## src/rtl/button_pkg.sv

```systemverilog
`default_nettype none
// ============================================================================
// Module   : button_pkg
// Brief    : Shared types, default timing constants and channel indices for
//            the push-button conditioning front end.
// Revision : 1.0 - initial release
// ============================================================================
package button_pkg;

    typedef enum logic [1:0] {
        IDLE      = 2'd0,
        HOLD_WAIT = 2'd1,
        REPEAT    = 2'd2
    } rpt_state_t;

    // Defaults assume the 25 MHz pixel clock: 10 ms, 500 ms, 125 ms.
    localparam int DEF_DEBOUNCE_CYCLES = 250000;
    localparam int DEF_REPEAT_DELAY    = 12500000;
    localparam int DEF_REPEAT_RATE     = 3125000;
    localparam int DEF_CNT_W           = 24;

    localparam int BTN_LEFT  = 0;
    localparam int BTN_RIGHT = 1;
    localparam int BTN_DROP  = 2;
    localparam int NUM_BTN   = 3;

    // True when a counter of the given width can reach cycles-1 without wrapping.
    function automatic bit cnt_fits(input int cycles, input int width);
        return (longint'(cycles) - longint'(1)) < (longint'(1) <<< width);
    endfunction

endpackage
`default_nettype wire

```

## src/rtl/debounce_channel.sv

```systemverilog
`default_nettype none
// ============================================================================
// Module   : debounce_channel
// Brief    : Two-flop synchroniser, counter debouncer and rising-edge detect
//            for one raw push-button.
// Revision : 1.0 - initial release
// ============================================================================
module debounce_channel #(
    parameter int DEBOUNCE_CYCLES = 250000,
    parameter int CNT_W           = 24
) (
    input  logic clk,
    input  logic rst,
    input  logic raw,
    output logic lvl,
    output logic press
);

    logic             r_s1;
    logic             r_s2;
    logic             r_lvl;
    logic             r_lvl_d;
    logic [CNT_W-1:0] r_cnt;

    always_ff @(posedge clk) begin
        if (rst) begin
            r_s1    <= 1'b0;
            r_s2    <= 1'b0;
            r_lvl   <= 1'b0;
            r_lvl_d <= 1'b0;
            r_cnt   <= '0;
        end else begin
            r_s1    <= raw;
            r_s2    <= r_s1;
            r_lvl_d <= r_lvl;
            // Any return to the accepted level wipes the count: no partial credit.
            if (r_s2 == r_lvl) begin
                r_cnt <= '0;
            end else if (r_cnt == CNT_W'(DEBOUNCE_CYCLES - 1)) begin
                r_lvl <= r_s2;
                r_cnt <= '0;
            end else begin
                r_cnt <= r_cnt + CNT_W'(1);
            end
        end
    end

    assign lvl   = r_lvl;
    assign press = r_lvl & ~r_lvl_d;

endmodule
`default_nettype wire

```

## src/rtl/button_conditioner.sv

```systemverilog
`default_nettype none
// ============================================================================
// Module   : button_conditioner
// Brief    : Turns three raw bouncing buttons into clean one-cycle game
//            strobes, with hold-to-repeat on left/right and drop priority.
// Revision : 1.0 - initial release
// ============================================================================
module button_conditioner
    import button_pkg::*;
#(
    parameter int DEBOUNCE_CYCLES = DEF_DEBOUNCE_CYCLES,
    parameter int REPEAT_DELAY    = DEF_REPEAT_DELAY,
    parameter int REPEAT_RATE     = DEF_REPEAT_RATE,
    parameter int CNT_W           = DEF_CNT_W
) (
    input  logic       clk_25MHz,
    input  logic       rst,
    input  logic       btn_left_raw,
    input  logic       btn_right_raw,
    input  logic       btn_drop_raw,
    input  logic       enable,
    output logic       move_left,
    output logic       move_right,
    output logic       drop_piece,
    output logic [2:0] btn_level
);

    if (!cnt_fits(DEBOUNCE_CYCLES, CNT_W) || !cnt_fits(REPEAT_DELAY, CNT_W) ||
        !cnt_fits(REPEAT_RATE, CNT_W)) begin : g_cnt_w_check
        $error("button_conditioner: CNT_W too narrow for timing parameters");
    end

    logic [NUM_BTN-1:0] w_raw;
    logic [NUM_BTN-1:0] w_lvl;
    logic [NUM_BTN-1:0] w_press;
    logic [1:0]         w_move_fire;
    logic               w_conflict;
    logic               w_drop_fire;
    logic               r_move_left;
    logic               r_move_right;
    logic               r_drop_piece;

    assign w_raw = {btn_drop_raw, btn_right_raw, btn_left_raw};

    for (genvar g = 0; g < NUM_BTN; g++) begin : g_chan
        debounce_channel #(
            .DEBOUNCE_CYCLES (DEBOUNCE_CYCLES),
            .CNT_W           (CNT_W)
        ) u_debounce (
            .clk   (clk_25MHz),
            .rst   (rst),
            .raw   (w_raw[g]),
            .lvl   (w_lvl[g]),
            .press (w_press[g])
        );
    end

    assign w_conflict  = w_lvl[BTN_LEFT] & w_lvl[BTN_RIGHT];
    assign w_drop_fire = enable & w_press[BTN_DROP];

    for (genvar g = 0; g < 2; g++) begin : g_repeat
        rpt_state_t       r_state;
        rpt_state_t       w_state_nxt;
        logic [CNT_W-1:0] r_rt;
        logic [CNT_W-1:0] w_rt_nxt;
        logic             w_fire;

        always_ff @(posedge clk_25MHz) begin
            if (rst) begin
                r_state <= IDLE;
                r_rt    <= '0;
            end else begin
                r_state <= w_state_nxt;
                r_rt    <= w_rt_nxt;
            end
        end

        always_comb begin
            w_state_nxt = r_state;
            w_rt_nxt    = r_rt;
            w_fire      = 1'b0;
            // Both directions held cancels any press; a fresh press is required afterwards.
            if (!enable || w_conflict) begin
                w_state_nxt = IDLE;
                w_rt_nxt    = '0;
            end else begin
                case (r_state)
                    IDLE: begin
                        w_rt_nxt = '0;
                        if (w_press[g]) begin
                            w_fire      = 1'b1;
                            w_state_nxt = HOLD_WAIT;
                        end
                    end
                    HOLD_WAIT: begin
                        if (!w_lvl[g]) begin
                            w_state_nxt = IDLE;
                            w_rt_nxt    = '0;
                        end else if (r_rt == CNT_W'(REPEAT_DELAY - 1)) begin
                            w_fire      = 1'b1;
                            w_state_nxt = REPEAT;
                            w_rt_nxt    = '0;
                        end else begin
                            w_rt_nxt = r_rt + CNT_W'(1);
                        end
                    end
                    REPEAT: begin
                        if (!w_lvl[g]) begin
                            w_state_nxt = IDLE;
                            w_rt_nxt    = '0;
                        end else if (r_rt == CNT_W'(REPEAT_RATE - 1)) begin
                            w_fire   = 1'b1;
                            w_rt_nxt = '0;
                        end else begin
                            w_rt_nxt = r_rt + CNT_W'(1);
                        end
                    end
                    default: begin
                        w_state_nxt = IDLE;
                        w_rt_nxt    = '0;
                    end
                endcase
            end
        end

        assign w_move_fire[g] = w_fire;
    end

    // A drop strobe masks any coincident move strobe; the move timers keep running.
    always_ff @(posedge clk_25MHz) begin
        if (rst) begin
            r_move_left  <= 1'b0;
            r_move_right <= 1'b0;
            r_drop_piece <= 1'b0;
        end else begin
            r_move_left  <= w_move_fire[BTN_LEFT]  & ~w_drop_fire;
            r_move_right <= w_move_fire[BTN_RIGHT] & ~w_drop_fire;
            r_drop_piece <= w_drop_fire;
        end
    end

    assign move_left  = r_move_left;
    assign move_right = r_move_right;
    assign drop_piece = r_drop_piece;
    assign btn_level  = w_lvl;

endmodule
`default_nettype wire

```

## config.mk

```make
export PLATFORM = ihp-sg13g2
export DESIGN_NAME = button_conditioner
export DESIGN_NICKNAME = d
export VERILOG_FILES = /design/src/rtl/button_pkg.sv /design/src/rtl/debounce_channel.sv /design/src/rtl/button_conditioner.sv
export SDC_FILE = /design/constraint.sdc
export NUM_CORES = 1
export LEC_CHECK = 0
export BUFFER_PORTS_ARGS = -buffer_cell sg13g2_buf_2
export CORE_MARGIN = 20
export CORE_UTILIZATION = 45
export CTS_CLUSTER_DIAMETER = 120
export CTS_CLUSTER_SIZE = 8
export DETAILED_ROUTE_END_ITERATION = 6
export GPL_TIMING_DRIVEN = 0
export SYNTH_ARGS = -nofsm -noshare
export SYNTH_HDL_FRONTEND = slang
export SYNTH_SLANG_ARGS = --single-unit
```

## constraint.sdc

```tcl
create_clock -name clk_25MHz -period 2.21 [get_ports clk_25MHz]
set_input_delay 0.663 -clock clk_25MHz [delete_from_list [all_inputs] [get_ports clk_25MHz]]
set_output_delay 0.663 -clock clk_25MHz [all_outputs]
set_load 0.01 [all_outputs]
```

### Word-level counts from Yosys, hierarchy flattened

Cells that the tools add are included.

| word-level totals | value |
|---|---|
| register bits after elaboration | 139 |
| input bits | 6 |
| output and inout bits | 6 |
| logic and storage cells | 108 |

| cells by class | value |
|---|---|
| add/subtract/negate cells | 5 |
| equal/unequal tests | 20 |
| muxes and demuxes | 34 |
| bitwise logic cells | 14 |
| reduce and logical (&&, ||, !) cells | 13 |

Operator list:

| kind | number |
|---|---|
| 24-bit 2-to-1 mux | 8 |
| 24-bit by 1-bit adder with 24-bit output, second input constant | 5 |
| 24-bit case mux with 2 select lines | 2 |
| 24-bit by 18-bit == test with 1-bit output, second input constant | 3 |
| 24-bit by 22-bit == test with 1-bit output, second input constant | 2 |
| 24-bit == test, second input constant | 2 |
| 2-bit 2-to-1 mux | 8 |
| 1-bit 2-to-1 mux | 12 |
| 2-bit case mux with 3 select lines | 2 |
| 3-bit OR reduction | 3 |
| 1-bit AND | 7 |
| 1-bit inverter | 7 |
| 3-bit inequality test, second input constant | 2 |
| 1-bit case mux with 3 select lines | 2 |
| 2-bit AND reduction | 3 |
| 3-bit AND reduction | 2 |
| 2-bit by 1-bit == test with 1-bit output, second input constant | 2 |
| 2-bit == test, second input constant | 2 |
| 2-bit logical NOT | 2 |
| 2-bit by 1-bit inequality test with 1-bit output, second input constant | 2 |
| 2-bit inequality test, second input constant | 2 |
| 1-bit == test | 3 |
| 2-bit OR reduction | 1 |
| 1-bit logical NOT | 1 |
| 1-bit logical OR | 1 |

### Longest topological paths before layout

Gate-level depths: netlist (run 1).

| depth | value |
|---|---|
| word-level depth | 6 |
| depth in mapped cells | 9 |
| depth with buffers taken out | 5 |

### Hierarchy

Synthesis (run 1) repeated with hierarchy kept, for this count alone.

| second synthesis, totals | value |
|---|---|
| cells, all modules | 698 |
| area, all modules | 12597.3 um^2 |

Modules (own cells, without submodules):

| module | times used | cells an instance | area each (um^2) | sequential area each (um^2) |
|---|---|---|---|---|
| button_conditioner | 1 | 309 | 5232.6 | 2694.4 |
| debounce_channel (g_chan[0].u_debounce ...) | 2 | 129 | 2440.4 | 1371.7 |
| debounce_channel (g_chan[2].u_debounce) | 1 | 131 | 2483.9 | 1371.7 |

### Least setup slack after synthesis (run 1)

No wires, ideal clock.

| timing | value |
|---|---|
| path kind | input to register |
| start | in rst |
| end | reg g_repeat[1].r_rt[22] |
| library setup time | 0.118 ns |
| data arrival time | 1.445 ns |
| data required time | 2.092 ns |
| path slack | 0.647 ns |
| stages | 8 |
| buffers on the path | 3 |
| cells stage by stage | buf_1 -> nor2b_1 -> nand3b_1 -> buf_1 -> a21o_1 -> buf_1 -> nor2_1 -> mux2_1 |

| on the way | value |
|---|---|
| cells in the longest elaborated chain, start to end | 1 |

Ends and longest elaborated chain:

| what | RTL line | text |
|---|---|---|
| start, declared | button_conditioner.sv:17 | `input logic rst,` |
| 2-bit OR reduction (no source line) | n/a |  |
| end signal, assigned | button_conditioner.sv:74 | `r_rt <= w_rt_nxt;` |
| end, declared | button_conditioner.sv:64 | `logic [CNT_W-1:0] r_rt;` |

Every way passes these cells.
A chain may end at the register's enable or synchronous reset.

### Worst setup path in the final report (run 1)

| timing | value |
|---|---|
| start | reg g_chan[2].u_debounce.r_cnt[0] |
| end | reg g_chan[2].u_debounce.r_cnt[16] |

| on the way | value |
|---|---|
| cells in the longest elaborated chain, start to end | 2 |
| elaborated cells on any way between the ends | 3 |
| those cells by class | 1 x add/sub; 1 x eq/ne; 1 x reduce/logical |

Ends and longest elaborated chain:

| what | RTL line | text |
|---|---|---|
| start, declared | debounce_channel.sv:23 | `logic [CNT_W-1:0] r_cnt;` |
| start signal, assigned | debounce_channel.sv:43 | `r_cnt <= r_cnt + CNT_W'(1);` |
| parallel branches: the longest is 2 deep, another holds 24-bit by 1-bit adder with 24-bit output | n/a |  |

Several ways; the timed one is not identified.

==> results of run 1 <==
## area by class of cell
class                   count  area (µm²)
fillers                  1461       11770
flip-flops and latches    139        6809
multi-input cells         511        5236
clock buffers              49        1504
tie cells                 139        1009
plain buffers              39       446.3
repair buffers             24       192.3
inverters                  22       119.8
clock inverters            11       59.88
## final timing paths
kind | from | to | slack (ps) | depth (start not counted)
setup / recovery | g_chan[2].u_debounce.r_cnt[0] | g_chan[2].u_debounce.r_cnt[16] | 630 | 9
setup reg to reg | g_chan[2].u_debounce.r_cnt[0] | g_chan[2].u_debounce.r_cnt[16] | 630 | 9
hold / removal | g_chan[1].u_debounce.r_s1 | g_chan[1].u_debounce.r_s2 | 260 | 1
hold reg to reg | g_chan[1].u_debounce.r_s1 | g_chan[1].u_debounce.r_s2 | 260 | 1
## power by group through the flow
stage | combinational [mW] | clock [mW] | sequential, mW
floorplan | 0.0398 | 0 | 3.44
global placement | 0.0468 | 0 | 3.44
detailed placement | 0.0483 | 0 | 3.45
CTS | 0.0484 | 3.10 | 3.42
global route | 0.0601 | 3.23 | 3.42
finish | 0.0511 | 3.05 | 3.42
## flip-flops by register name (all words and copies together) (netlist names)
name,flops
g_repeat.r_state,4
drop_piece,1
move_left,1
g_chan.u_debounce.r_lvl_d,3
move_right,1
g_chan.u_debounce.r_cnt,72
g_chan.u_debounce.r_s2,3
g_repeat.r_rt,48
g_chan.u_debounce.lvl,3
g_chan.u_debounce.r_s1,3
## routing by layer
metal	vias to the layer above	part of all wire [%]	global-route usage, %
Metal1	2779	-	-
Metal2	2089	55	13.46
Metal3	38	44	9.176
Metal4	0	0.75	0.01041
Metal5	-	0	0
## through the flow
stage / cells / instance area [µm²] / setup WS, ps / utilization (%) / total power, mW
final: 934 / 15380 / 634.3 / 56.64 / 6.520
after CTS: 934 / 15380 / 604.2 / 56.64 / 6.561
after detailed placement: 874 / 13810 / 360.5 / 50.88 / 3.493
after global placement: 860 / 13710 / 459.0 / 50.50 / 3.492
after global routing: 934 / 15380 / 446.7 / 56.64 / 6.702
after floorplan: 850 / 13620 / 646.8 / - / 3.484
## synthesized netlist by cell type, types with 11 or more instances
cell | n | area [µm²]
nor2_1 | 135 | 979.8
nand2b_1 | 11 | 99.79
nand2_1 | 50 | 362.9
buf_1 | 15 | 108.9
nor3_1 | 18 | 163.3
nand4_1 | 34 | 370.1
nand3_1 | 40 | 362.9
inv_1 | 22 | 119.8
buf_2 | 12 | 108.9
xor2_1 | 66 | 958.0
nor2b_1 | 16 | 145.2
xnor2_1 | 51 | 740.3
nor4_1 | 28 | 304.8
dfrbpq_1 | 139 | 6809
## cell families (layout without fill, tap and decap cells)
group | count (synthesis) | in the layout
other | 1 | 139
xor gates and xnor gates | 117 | 117
and+or+nand+nor | 375 | 375
AOI/OAI and AO/OA | 17 | 17
DFF | 139 | 139
buffers and inverters | 61 | 145
muxes | 2 | 2
==> flow_metrics.tcl, run 1 <==
set metrics [dict create \
    wl_per_cell_um 18.01 \
    p_int_mw 5.585 \
    syn_area_per_cell_um2 17.72 \
    grt_pass1_wl_mm 28.47 \
    layout.nets 931 \
    fp.dieW_um 207.5 \
    final_cell_mix "139 x dfrbpq_1, 139 x tiehi, 135 x nor2_1, 66 x xor2_1, 51 x xnor2_1" \
    drtIter0Drc 203 \
    cpPeakStageDelay_ps 250 \
    path_delay_family "simple AND/OR/NAND/NOR gates" \
    drive_gt1_share_pct 9.636 \
    n_antenna_cell 0 \
    hold_slack_ps 261.8 \
    clock-skew-final_ps 8.316 \
    hold_violations 0 \
    clockPowerShare_pct 46.8 \
    initial_core_util_pct 46.48 \
    hpwl_mm 11.88 \
    drc_errors 0 \
    min_period_ps 1576 \
    cts_inserted_buffers 49 \
    synth_mux_area_share_pct 0.2876 \
    areaGrowthSynthToFinish_pct 21.85 \
    clock.fmax_mhz 634.6 \
    grt_overflow 0 \
    tritoncts "built" \
    wl_metal3_mm 7.429 \
    synth_compound_area_share_pct 1.423 \
    net-switching-power_uw 933.5 \
    cts_root_buffer "buf_8" \
    vias_per_cell 5.253 \
    postRouteAntennaNets 0 \
    cp-end-kind "register" \
    synth_simple_gate_area_share_pct 26.33 \
    grt_max_degree 17 \
    design.core.area_um2 27150 \
    netSwitchingFraction_pct 14.32 \
    io-pin-count 12 \
    ys_seq_area_share_pct 53.96 \
    ir_worst_vdd_v 0.007246 \
    track_usage_pct 5.550 \
    layout_worst_path_cycle_share_pct 71.30 \
    fp-row-count 43 \
    ctsHoldBuffers 0 \
    ys_seq_elements 139 \
    synth_cell_type_count 34 \
    dieArea_um2 43040 \
    status "finished, violations left" \
    gp_congestion 0.4624 \
    cap_viol_max_count 0 \
    clock_latency_ps 370 \
    drv_fanout 1 \
    wl_metal4_um 126 \
    vias 4906 \
    slew_violations 0 \
    antenna_found_initial 0 \
    postCtsSetupBuffers 0 \
    first_global_vias 5118 \
    hold_class "register to register" \
    pwr-share-seq_pct 52.4 \
    path_class "register to register" \
    synth_comb_area_leader "simple AND/OR/NAND/NOR gates" \
    cts-htree-levels 5 \
    synthXorXnorAreaFrac_pct 13.46 \
    port_buffers 10 \
    drtPass1Iterations 4 \
    max-clock-path-buffers 3 \
    post_cts_resized 0 \
    cp_common_cell "buf_4" \
    tap_cells 0 \
    arrival_ps 1820 \
    drt-metal2-wl_mm 9.266 \
    violations "fanout limit" \
    power.density_nw_per_um2 424.0 \
    path_cells "nand4_1 > buf_4 > nor4_1 > and4_1 > or3_1 > buf_2 > buf_4 > buf_1 > nor2_1" \
    cp_max_fo 8 \
    cp_num_buf_inv 4 \
    syn_inst 712 \
    combPwrFrac_pct 0.8 \
    cp_slowest_cell "and4_1" \
    final.setup.tns_ps 0 \
    die_h_um 207.5 \
    cp.required_ps 2450 \
    synth_area_um2 12620 \
    ys.warnings.count 1 \
    finalWirelength_mm 16.82 \
    rsz0062_at_grt "no" \
    worst_pin_slew_ps 414.4 \
    cts_sinks 139 \
    setup_viol 0 \
    synthFlopType "dfrbpq_1" \
    relSlewSlack_pct 83.47 \
    power_leakage_nw 814.6 \
    startpoint_type "register" \
    clkTransAtPathRegs_ps 30 \
]
Note: power is estimated with default switching activity, not from simulation.
==> run 2: changes to the inputs <==
Clock period 2.21 ns to 1.63 ns, I/O delays scaled along.
==> run 2 against run 1 <==
Against the previous run: the flow still finishes with violations (fanout limit); final cell count is 0.21% higher; core utilization is 0.11 points higher; first-iteration DRC count is 11% lower; critical path depth stayed put; routed wire length is 0.48% higher; clock skew is 0.91 ps higher; via count is 0.31% lower; fmax is 8.2% higher; non-clock buffer count is 2 higher; worst setup slack worse by 460 ps; total power is 36% higher; die area stayed put.
==> flow_metrics.tcl, run 2 (synthesis results as in run 1) <==
set metrics [dict create \
    power.density_nw_per_um2 574.0 \
    areaGrowthSynthToFinish_pct 22.10 \
    ir_worst_vdd_v 0.009824 \
    clock_latency_ps 370 \
    max-clock-path-buffers 3 \
    layout_worst_path_cycle_share_pct 89.34 \
    vias_per_cell 5.225 \
    grt_pass1_wl_mm 28.47 \
    clkTransAtPathRegs_ps 30 \
    hold_violations 0 \
    reg_top3 "g_chan.u_debounce.r_cnt: 72 flops, g_repeat.r_rt: 48 flops, g_repeat.r_state: 4 flops" \
    setup_viol 0 \
    largest_reg_flops 72 \
    min-delay-start "g_chan[1].u_debounce.r_s1" \
    drv_fanout 1 \
    final_util_pct 56.75 \
    wl_metal3_mm 7.411 \
    hold_class "register to register" \
    drtPass1Iterations 4 \
    cp_num_buf_inv 4 \
    wl_metal4_um 132 \
    worstHoldPathCells 1 \
    cts_root_buffer "buf_8" \
    layout.nets 933 \
    drive_gt1_share_pct 10.04 \
    gp_congestion 0.4624 \
    post-place-ws_ps -45.53 \
    pwr-share-seq_pct 52.4 \
    ff2ff_setup_slack_ps 170 \
    drc_errors 0 \
    final_cell_mix "139 x dfrbpq_1, 139 x tiehi, 135 x nor2_1, 66 x xor2_1, 51 x xnor2_1" \
    path_cells "nand4_1 > buf_4 > nor4_1 > and4_2 > or3_1 > buf_2 > buf_4 > buf_2 > nor2_1" \
    violations "fanout limit" \
    status "finished, violations left" \
    tap_cells 0 \
    port_buffers 10 \
    fp-row-count 43 \
    cts-htree-levels 5 \
    cp_max_fo 8 \
    path_class "register to register" \
    clock.fmax_mhz 686.7 \
    hpwl_mm 11.88 \
    rsz0062_at_grt "no" \
    first_global_vias 5118 \
    final.setup.tns_ps 0 \
    cpPeakStageDelay_ps 230 \
    drt-metal2-wl_mm 9.357 \
    design.core.area_um2 27150 \
    fillers 1461 \
    path_delay_family "simple AND/OR/NAND/NOR gates" \
    cts_inserted_buffers 49 \
    postRouteAntennaNets 0 \
    drtIter0Drc 180 \
    grt_overflow 0 \
    net-switching-power_mw 1.270 \
    p_int_mw 7.573 \
    slew_violations 0 \
    power_leakage_nw 812.8 \
    dieArea_um2 43040 \
    tritoncts "built" \
    cp-end-kind "register" \
    r2r-start "g_chan[2].u_debounce.r_cnt[0]" \
    total_power_mw 8.843 \
    cp.required_ps 1880 \
    clockPowerShare_pct 46.8 \
    cap_viol_max_count 0 \
    vias 4891 \
    netSwitchingFraction_pct 14.36 \
    combPwrFrac_pct 0.8 \
    hold_slack_ps 262.2 \
    n_antenna_cell 0 \
    grt_max_degree 17 \
    initial_core_util_pct 46.48 \
    worst_pin_slew_ps 430.0 \
    finalWirelength_mm 16.90 \
    cp_slowest_cell "and4_2" \
    relSlewSlack_pct 82.85 \
    fp.dieW_um 207.5 \
    die_h_um 207.5 \
    min_period_ps 1456 \
    startpoint_type "register" \
    track_usage_pct 5.550 \
    regMostFlops "g_chan.u_debounce.r_cnt" \
    arrival_ps 1700 \
    setup_slack_ps 173.7 \
    whs_endpoint "g_chan[1].u_debounce.r_s2" \
    clock-skew-final_ps 9.225 \
    wl_per_cell_um 18.06 \
    cts_sinks 139 \
    antenna_found_initial 0 \
    timing.rr.end "g_chan[2].u_debounce.r_cnt[16]" \
    r2r_cells 9 \
    io-pin-count 12 \
]
## run 2: cell count changes in the layout (fill, tap and decap cells not counted), sizes merged
cell	before	now
buf	112	114
## run 2: power groups by stage
stage               registers, mW  logic [mW]  clock network, mW
global placement             4.67      0.0634                  0
global route                 4.63      0.0817               4.37
CTS                          4.63      0.0656               4.20
detailed placement           4.67      0.0654                  0
floorplan                    4.67      0.0539                  0
finish                       4.63      0.0695               4.14
## run 2: timing repair
action	CTS	global route
hold buffers	0	0
endpoints found under the setup margin	0	48
setup buffers	0	2
gates resized for setup	0	4
## run 2: area by class of cell
type	count	area, µm²	share of cell area [%]
buffer	39	446.3	2.897
clock buffer	49	1504	9.762
clock inverter	11	59.88	0.3886
inverter	22	119.8	0.7772
multi-input combinational	511	5249	34.07
sequential	139	6809	44.19
tie	139	1009	6.547
timing repair buffer	26	210.5	1.366
## run 2: per-layer routing
layer / part of all wire (%) / vias up / GRT usage [%]
Metal1: - / 2780 / -
Metal2: 55 / 2073 / 13.46
Metal4: 0.78 / 0 / 0.01041
Metal3: 44 / 38 / 9.176
Metal5: 0 / - / 0
## run 2: how the worst max path moves through the flow
stage                                  startpoint                             end  slack (ps)  depth (start not counted)
finish              g_chan[2].u_debounce.r_cnt[0]  g_chan[2].u_debounce.r_cnt[16]         170                          9
global route        g_chan[2].u_debounce.r_cnt[0]  g_chan[2].u_debounce.r_cnt[16]         0.2                          9
CTS                 g_chan[2].u_debounce.r_cnt[0]  g_chan[2].u_debounce.r_cnt[16]          20                          9
detailed placement                            rst            g_repeat[1].r_rt[22]         -50                          9
global placement                              rst            g_repeat[1].r_rt[22]          50                          8
floorplan                                     rst            g_repeat[1].r_rt[22]         240                          8
## run 2: through the flow
| stage | area, µm² | std cells |
|---|---|---|
| after detailed placement | 13810 | 874 |
| after global routing | 15410 | 936 |
| after CTS | 15380 | 934 |
| final | 15410 | 936 |
| after floorplan | 13620 | 850 |
| after global placement | 13710 | 860 |
==> run 3: changes to the inputs <==
Settings changed: BUFFER_PORTS_ARGS -buffer_cell sg13g2_buf_2 to -buffer_cell sg13g2_buf_4.
Clock period 1.63 ns to 1.53 ns, I/O delays scaled along.
==> run 3 against run 2 <==
Against the previous run: the flow still finishes with violations (fanout limit); worst hold slack worse by 18 ps; fmax increased by 1.7%; register-to-register slack worse by 80 ps; critical path type unchanged; highest routed layer unchanged.
==> flow_metrics.tcl, run 3 (synthesis results as in run 1) <==
set metrics [dict create \
    cts_sinks 139 \
    drc_errors 0 \
    die_h_um 207.5 \
    max-clock-path-buffers 3 \
    worst_pin_slew_ps 414.7 \
    io-pin-count 12 \
    cp.required_ps 1780 \
    gp_congestion 0.4624 \
    min-delay-start "btn_right_raw" \
    n_antenna_cell 0 \
    fp-row-count 43 \
    reg_top3 "g_chan.u_debounce.r_cnt: 72 flops, g_repeat.r_rt: 48 flops, g_repeat.r_state: 4 flops" \
    vias_per_cell 5.175 \
    path_delay_family "simple AND/OR/NAND/NOR gates" \
    status "finished, violations left" \
    final_util_pct 57.28 \
    postRouteAntennaNets 0 \
    areaGrowthSynthToFinish_pct 23.23 \
    crit_start "g_chan[2].u_debounce.r_cnt[0]" \
    relSlewSlack_pct 83.46 \
    hold_violations 0 \
    track_usage_pct 5.575 \
    finalWirelength_mm 16.90 \
    startpoint_type "register" \
    power_leakage_nw 802.3 \
    design.core.area_um2 27150 \
    setup_viol 0 \
    hold_class "input pin to register" \
    regMostFlops "g_chan.u_debounce.r_cnt" \
    cts_inserted_buffers 49 \
    first_global_vias 5023 \
    tap_cells 0 \
    grt_pass1_wl_mm 28.20 \
    clock_latency_ps 370 \
    min_period_ps 1432 \
    cp_num_buf_inv 4 \
    ir_worst_vdd_v 0.08237 \
    antenna_found_initial 0 \
    hpwl_mm 11.87 \
    drive_gt1_share_pct 11.26 \
    fp.dieW_um 207.5 \
    layout_worst_path_cycle_share_pct 93.59 \
    slew_violations 0 \
    tritoncts "built" \
    post-place-ws_ps -111.8 \
    clock-skew-final_ps 11.90 \
    wl_per_cell_um 17.96 \
    grt_overflow 0 \
    vias 4870 \
    rsz0062_at_grt "no" \
    arrival_ps 1680 \
    final.setup.tns_ps 0 \
    clock.fmax_mhz 698.3 \
    cp-end-kind "register" \
    cts-htree-levels 5 \
    path_cells "nand4_1 > buf_4 > nor4_2 > and4_2 > or3_1 > buf_2 > buf_2 > buf_2 > nor2_1" \
    drv_fanout 1 \
    cts_root_buffer "buf_8" \
    clkTransAtPathRegs_ps 20 \
    port_buffers 10 \
    cpPeakStageDelay_ps 230 \
    largest_reg_flops 72 \
    setup_slack_ps 98.02 \
    cap_viol_max_count 0 \
    cp_slowest_cell "and4_2" \
    dieArea_um2 43040 \
    path_class "register to register" \
    power.density_nw_per_um2 605.4 \
    layout.nets 938 \
    r2r-start "g_chan[2].u_debounce.r_cnt[0]" \
    cp_common_cell "buf_2" \
    violations "fanout limit" \
    grt_util_metal4_pct 0 \
    drtIter0Drc 159 \
    ff2ff_setup_slack_ps 100 \
    grtUsagemetal2_pct 13.69 \
    cp_max_fo 8 \
    grt_max_degree 17 \
    fillers 1460 \
    top_usage_layer "Metal2" \
    initial_core_util_pct 46.48 \
    grtUsagemetal3_pct 9.095 \
    final_cell_mix "139 x dfrbpq_1, 139 x tiehi, 135 x nor2_1, 66 x xor2_1, 51 x xnor2_1" \
    drtPass1Iterations 4 \
    ctsHoldBuffers 0 \
]
==> run 3: changes by cell type in the layout (fill, tap and decap cells not counted), sizes merged <==
cell,before,now
buf,114,119
==> run 3: final timing paths <==
kind,end,cells past startpoint
worst max register to register,g_chan[2].u_debounce.r_cnt[10],9
worst max-delay path,g_chan[2].u_debounce.r_cnt[10],9
worst min register to register,g_chan[0].u_debounce.r_s2,1
worst min-delay path,g_chan[1].u_debounce.r_s1,2
==> run 3: cell type report <==
type	count	area (µm²)	share of cell area, %
sequential	139	6809	43.79
multi-input combinational	511	5274	33.92
clock buffer	49	1504	9.672
tie	139	1009	6.487
buffer	39	446.3	2.870
timing repair buffer	31	328.4	2.112
inverter	22	119.8	0.7700
clock inverter	11	59.88	0.3850
==> run 3: through the flow <==
stage                     cell area, µm²  hold WS, ps  total power, mW  std cells
final                              15550        243.9            9.415        941
after CTS                          15460        226.0            9.491        935
after detailed placement           13870        251.7            5.048        874
after floorplan                    13620        246.4            5.033        850
after global routing               15550        226.4            9.690        941
after global placement             13770        251.3            5.046        860
==> run 3: power breakdown <==
part	total [mW]	internal, mW	switching, mW
registers	4.94	4.93	0.00308
logic	0.0768	0.0208	0.0560
clock network	4.40	3.12	1.28
==> run 3: layer usage <==
layer   wire (µm)  up-vias
Metal1          -     2791
Metal2       9428     2052
Metal3       7415       27
Metal4         59        0
Metal5          0        -
==> run 3: worst reg2reg max path: cells and delay by family, from the launching register on <==
| family | cells | stage delay, ps |
|---|---|---|
| buffers and inverters | 4 | 450 |
| flip-flops | 1 | 220 |
| AND/OR/NAND/NOR | 5 | 650 |
==> run 3: timing repair <==
action                                  4_1_cts  5_1_grt
hold endpoints to repair                      0        0
pin swaps                                     2        6
setup buffers                                 1        6
resized for setup                             5       10
endpoints found under the setup margin       40       50
